[config.mk]
export PLATFORM = asap7
export DESIGN_NAME = dmem_port_sched
export DESIGN_NICKNAME = d
export VERILOG_FILES = /design/src/rtl/dmem_port_sched.sv
export SDC_FILE = /design/constraint.sdc
export NUM_CORES = 1
export LEC_CHECK = 0
export ABC_AREA = 1
export BUFFER_PORTS_ARGS = -buffer_cell BUFx2_ASAP7_75t_R
export CAP_MARGIN = 40
export CORE_ASPECT_RATIO = 0.5
export CORE_UTILIZATION = 45
export CORNER = BC
export CTS_BUF_LIST = BUFx4_ASAP7_75t_R
export CTS_CLUSTER_DIAMETER = 15
export DETAILED_ROUTE_END_ITERATION = 16
export PLACE_DENSITY = 0.78
export RECOVER_POWER = 100
export SYNTH_ARGS = -nofsm -noshare
export SYNTH_HDL_FRONTEND = slang
export SYNTH_SLANG_ARGS = --single-unit
[constraint.sdc]
# times in ps, capacitances in fF
create_clock -name clk -period 190 [get_ports clk]
set_clock_uncertainty 20 [all_clocks]
set_input_delay 38 -clock clk [delete_from_list [all_inputs] [get_ports clk]]
set_output_delay 38 -clock clk [all_outputs]
set_load 2 [all_outputs]
[src/rtl/dmem_port_sched.sv]
`default_nettype none
// ============================================================================
// Module      : dmem_port_sched
// Description : Round-robin single-outstanding scheduler between the refill
//               (A) and store-commit (B) ports and the fixed-latency dmem.
// Revision    : 1.0  initial release
// ============================================================================
module dmem_port_sched #(
    parameter int MEM_LATENCY = 10,
    parameter int MEM_BYTES   = 1024
) (
    input  logic        clk,
    input  logic        rstn,

    input  logic        a_valid,
    output logic        a_ready,
    input  logic        a_we,
    input  logic        a_size,
    input  logic [31:0] a_addr,
    input  logic [31:0] a_wdata,
    input  logic [31:0] a_pc,

    input  logic        b_valid,
    output logic        b_ready,
    input  logic        b_we,
    input  logic        b_size,
    input  logic [31:0] b_addr,
    input  logic [31:0] b_wdata,
    input  logic [31:0] b_pc,

    output logic        mem_req,
    output logic        mem_we,
    output logic        mem_size,
    output logic [31:0] mem_addr,
    output logic [31:0] mem_wdata,
    output logic [31:0] mem_pc,
    input  logic [31:0] mem_rdata,

    input  logic        flush,

    output logic        resp_valid,
    output logic        resp_id,
    output logic [31:0] resp_rdata,
    output logic [31:0] resp_pc,
    output logic        resp_err,
    output logic        busy
);

    localparam int                CNT_W       = $clog2(MEM_LATENCY + 1);
    localparam logic [CNT_W-1:0]  c_CNT_LOAD  = CNT_W'(MEM_LATENCY);
    localparam logic [31:0]       c_HALF_LAST = 32'(MEM_BYTES - 2);
    localparam logic [31:0]       c_BYTE_LAST = 32'(MEM_BYTES - 1);

    typedef enum logic [1:0] {
        IDLE  = 2'd0,
        ISSUE = 2'd1,
        WAIT  = 2'd2,
        RESP  = 2'd3
    } state_t;

    state_t           r_state;
    state_t           w_stateNext;
    logic [CNT_W-1:0] r_cnt;
    logic             r_lastGrant;
    logic             r_cancel;
    logic             r_err;
    logic             r_id;
    logic             r_we;
    logic             r_size;
    logic [31:0]      r_addr;
    logic [31:0]      r_wdata;
    logic [31:0]      r_pc;
    logic [31:0]      r_rdata;

    logic             w_accept;
    logic             w_grantB;
    logic             w_selWe;
    logic             w_selSize;
    logic [31:0]      w_selAddr;
    logic [31:0]      w_selWdata;
    logic [31:0]      w_selPc;
    logic             w_outOfRange;
    logic [31:0]      w_loadData;
    logic             w_unusedRdata;

    // Upper read-data half never reaches the requester (halfword/byte only).
    assign w_unusedRdata = ^mem_rdata[31:16];

    // Request selection: on a tie the port that did not win last time goes.
    always_comb begin
        w_grantB   = b_valid && (!a_valid || !r_lastGrant);
        w_accept   = (r_state == IDLE) && (a_valid || b_valid);
        w_selWe    = w_grantB ? b_we    : a_we;
        w_selSize  = w_grantB ? b_size  : a_size;
        w_selAddr  = w_grantB ? b_addr  : a_addr;
        w_selWdata = w_grantB ? b_wdata : a_wdata;
        w_selPc    = w_grantB ? b_pc    : a_pc;
        w_outOfRange = w_selSize ? (w_selAddr > c_BYTE_LAST)
                                 : (w_selAddr > c_HALF_LAST);
        w_loadData = r_size ? {24'b0, mem_rdata[7:0]} : {16'b0, mem_rdata[15:0]};
    end

    always_ff @(posedge clk or negedge rstn) begin
        if (!rstn) begin
            r_state <= IDLE;
        end else begin
            r_state <= w_stateNext;
        end
    end

    // A rejected address still passes through ISSUE for one cycle, with the
    // memory strobe suppressed, so the error response lands one cycle later.
    always_comb begin
        w_stateNext = r_state;
        case (r_state)
            IDLE:  if (w_accept) w_stateNext = ISSUE;
            ISSUE: w_stateNext = r_err ? RESP : WAIT;
            WAIT:  if (r_cnt == '0) w_stateNext = RESP;
            RESP:  w_stateNext = IDLE;
            default: w_stateNext = IDLE;
        endcase
    end

    always_ff @(posedge clk or negedge rstn) begin
        if (!rstn) begin
            r_cnt       <= '0;
            r_lastGrant <= 1'b1;
            r_cancel    <= 1'b0;
            r_err       <= 1'b0;
            r_id        <= 1'b0;
            r_we        <= 1'b0;
            r_size      <= 1'b0;
            r_addr      <= '0;
            r_wdata     <= '0;
            r_pc        <= '0;
            r_rdata     <= '0;
        end else begin
            if (w_accept) begin
                r_lastGrant <= w_grantB;
                r_id        <= w_grantB;
                r_we        <= w_selWe;
                r_size      <= w_selSize;
                r_addr      <= w_selAddr;
                r_wdata     <= w_selWdata;
                r_pc        <= w_selPc;
                r_err       <= w_outOfRange;
                r_rdata     <= '0;
            end

            if (r_state == ISSUE && !r_err) begin
                r_cnt <= c_CNT_LOAD;
            end else if (r_state == WAIT) begin
                if (r_cnt != '0) begin
                    r_cnt <= r_cnt - 1'b1;
                end else if (!r_we) begin
                    r_rdata <= w_loadData;
                end
            end

            // Flush only silences the response; the access itself completes.
            if (r_state == RESP) begin
                r_cancel <= 1'b0;
            end else if (r_state != IDLE && flush) begin
                r_cancel <= 1'b1;
            end
        end
    end

    assign a_ready    = (r_state == IDLE);
    assign b_ready    = (r_state == IDLE);
    assign busy       = (r_state != IDLE);

    assign mem_req    = (r_state == ISSUE) && !r_err;
    assign mem_we     = r_we;
    assign mem_size   = r_size;
    assign mem_addr   = r_addr;
    assign mem_wdata  = r_wdata;
    assign mem_pc     = r_pc;

    assign resp_valid = (r_state == RESP) && !r_cancel;
    assign resp_id    = r_id;
    assign resp_rdata = r_rdata;
    assign resp_pc    = r_pc;
    assign resp_err   = r_err;

endmodule
`default_nettype wire

==> run_results.csv <==
group,metric,value,unit
synth,synth_compound_area_frac,0.235,
placed_design,port_buffers,385,
die,dieArea,311,sq um
placed_design,dp_hpwl,2400,um
timing,max_slew.worst_pin.slew,155,ps
power,p_leak,106,nW
final_layout,fin_cells,1817,
cts,clock-sinks,140,
route,route.detailed.wl_per_inst,2.11,um
synth,yosysSeqAreaShare,0.489,
critical_path,required,212,ps
grt,grt_usage,0.143,
final_layout,final_cell_mix,"BUFx2 (595), AO21x1 (173), INVx1 (149), BUFx3 (149)",
cts,h-tree-depth,4,
route,vias,11700,
status,violations,"negative setup slack",
cts,cts_made_buffers,17,
route,drc,0,
final_layout,final_common_cell,"BUFx2",
timing,finalHoldViolCount,0,
synth,postSynthAreaPerCell,0.129,sq um
critical_path,cp-end-kind,"flip-flop",
cts,ctsRootBufferMaster,"BUFx4",
timing,rsz0062_at_grt,"true",
critical_path,crit_path_max_fanout,5,
final_layout,utilization,0.783,
die,fp.coreArea,237,sq um
die,floorplan.initialDensity,0.458,
flow_run,drv_cap,0,
placed_design,dp_cells,1440,
power,ir_drop,22.1,mV
die,die_h,13.0,um
critical_path,cpPeakStageDelay,44,ps
synth,ys_warn_count,1,
synth,synth_comb_area_leader,"compound AO/OA/AOI/OAI gates",
critical_path,path_class,"flip-flop to flip-flop",
critical_path,cpLargestDelayFamily,"buffers and inverters",
route,antenna_left,0,
synth,synthSimpleGateAreaFrac,0.141,
timing,timing.final.crit_share,1.19,
die,die-width,24.0,um
synth,syn_inst,841,
power,powerDensity,39300,nW/um^2
synth,ys_types,26,
grt,grt_pass1_vias,11400,
synth,synth_flop_cell,"DFFASRHQNx1",
critical_path,cp_slowest_cell,"DFFASRHQNx1",
timing,period_needed,225,ps
grt,grt_pass1_wl,5600,um
placed_design,post-place-ws,-29.9,ps
critical_path,arrival,247,ps
synth,ys_ff_latch,140,
synth,synth-adder-area-share,0,
route,wl,3830,um
status,status,"finished, violations left",
route,drt-vias-per-instance,6.43,
final_layout,num_antenna_cells,0,
timing,relSlewSlack,0.516,
route,dr.pass1.iters,5,
timing,finalMaxSlewViolations,0,
cts,clockBufferDepth,2,
synth,async_flop_share,1.00,
synth,synth_area,108,sq um
critical_path,cp_cell_sequence,"BUFx3 -> NAND2x2 -> BUFx3 -> NOR2x2 -> INVx5 -> BUFx12f -> BUFx12f -> AO21x1 -> AO21x1 -> OA21x2",
grt,grt_max_degree,45,
critical_path,critical_path.startpoint_type,"flip-flop",
timing,setup_viol,140,
cts,cts_tree,"done",
cts,clk_latency,55,ps
die,rows,40,
die,ios,402,
placed_design,gp_congestion,0.604,
critical_path,path_buf_inv,5,
final_layout,final_layout_size_suffix_gt1_frac,0.576,
hold_path,hold_path_class,"primary input to flip-flop",
timing,setup_ws,-35.2,ps
timing,max_freq,4440,MHz
route,dr.first_iter.drc_count,327,
cts,cts.clk_slew.worst_paths,17,ps
final_layout,syn2layout_area_growth,70.9,%
timing,holdWs,5.24,ps
final_layout,nNetsFinal,1961,
grt,grt.overflow.total,0,
synth,synth_xor_area_frac,0.00148,
-- cell type report --
cell class / instances / area (sq um)
Fill cell: 983 / 51.4
Clock inverter: 4 / 0.262
Sequential cell: 140 / 53.1
Clock buffer: 24 / 2.45
Timing Repair Buffer: 807 / 68.5
Inverter: 183 / 8.59
Tie cell: 140 / 6.12
Timing Repair inverter: 1 / 0.117
Tap cell: 80 / 2.33
Multi-Input combinational cell: 438 / 43.9
-- per-stage QoR --
step / setup TNS, ps / cell area [sq um] / power, mW
detailed placement: -2274 / 147 / 5.46
CTS: -3322 / 179 / 6.82
floorplan: -1173 / 115 / 4.41
finish: -3549 / 185 / 7.28
global placement: -2192 / 147 / 5.42
global route: -4261 / 185 / 7.48
-- cell usage after synthesis, types with 2 or more instances --
cell type    count  share of area
DFFASRHQNx1    140           0.49
BUFx4f           2         0.0022
BUFx3            5         0.0040
AO32x1          16          0.017
AND3x1           4         0.0032
AOI21x1          4         0.0043
NOR2x1          58          0.047
BUFx6f           4         0.0054
OAI21x1          8         0.0086
INVx1          181          0.073
BUFx2           67          0.045
OA21x2          68          0.064
AO21x1         173           0.14
NOR3x1           3         0.0044
NOR2x2           3         0.0040
NAND2x1         74          0.060
AND2x2          22          0.018
-- logic make-up (layout without fill, tap and decap cells) --
kind of cell	after synthesis	in the layout
simple gates	167	167
other cells	1	140
buf+inv	262	1019
xor+xnor	1	1
flops	140	140
compound gates	270	270
-- worst reg2reg max path: stages, from the launching register on --
cell and delay, ps:
DFFASRHQNx1 44, BUFx3 18, NAND2x2 10, BUFx3 16, NOR2x2 13, INVx5 13, BUFx12f 21, BUFx12f 17
AO21x1 13, AO21x1 11, OA21x2 16
-- metal layers --
metal | GRT usage | wire (um) | vias to the layer above
M3 | 0.316 | 1970 | 1125
M1 | - | - | 4213
M6 | 0 | 0 | 2
M7 | 0 | 0 | -
M4 | 0.0416 | 455 | 390
M5 | 0.0772 | 370 | 4
M2 | 0.271 | 1030 | 5947
-- path summary, 6_finish.rpt --
check	startpoint	to	slack, ps	cells after the start
worst max-delay path	r_state[0]	mem_wdata[24]	-35	10
worst min-delay path	b_addr[2]	mem_addr[2]	5	5
worst max register to register	r_state[0]	mem_wdata[24]	-35	10
worst min register to register	r_cnt[3]	r_cnt[3]	22	1
max in group asynchronous	rstn	mem_wdata[4]	63	5
min in group asynchronous	rstn	mem_addr[10]	20	5
-- power breakdown --
| group | total [mW] | internal (mW) | switching [mW] |
|---|---|---|---|
| clock | 0.683 | 0.307 | 0.376 |
| combinational | 4.61 | 2.48 | 2.13 |
| sequential | 1.99 | 1.78 | 0.211 |
| total | 7.28 | 4.56 | 2.72 |
-- flip-flops by register name, indices dropped and copies added, names as in the netlist --
signal and count:
mem_we 1, mem_wdata 32, resp_rdata 32, mem_size 1, mem_addr 32, r_cnt 4
r_state 2, mem_pc 32, resp_id 1, r_lastGrant 1, resp_err 1, r_cancel 1
-- timing repair --
action	in CTS	in global routing
gates resized for setup	136	118
endpoints found under the setup margin	128	227
hold endpoints to repair	136	9
gates cloned	21	1
hold buffers	259	10
pin swaps	27	13
setup buffers	24	39
Note: power is estimated with default switching activity, not from simulation.
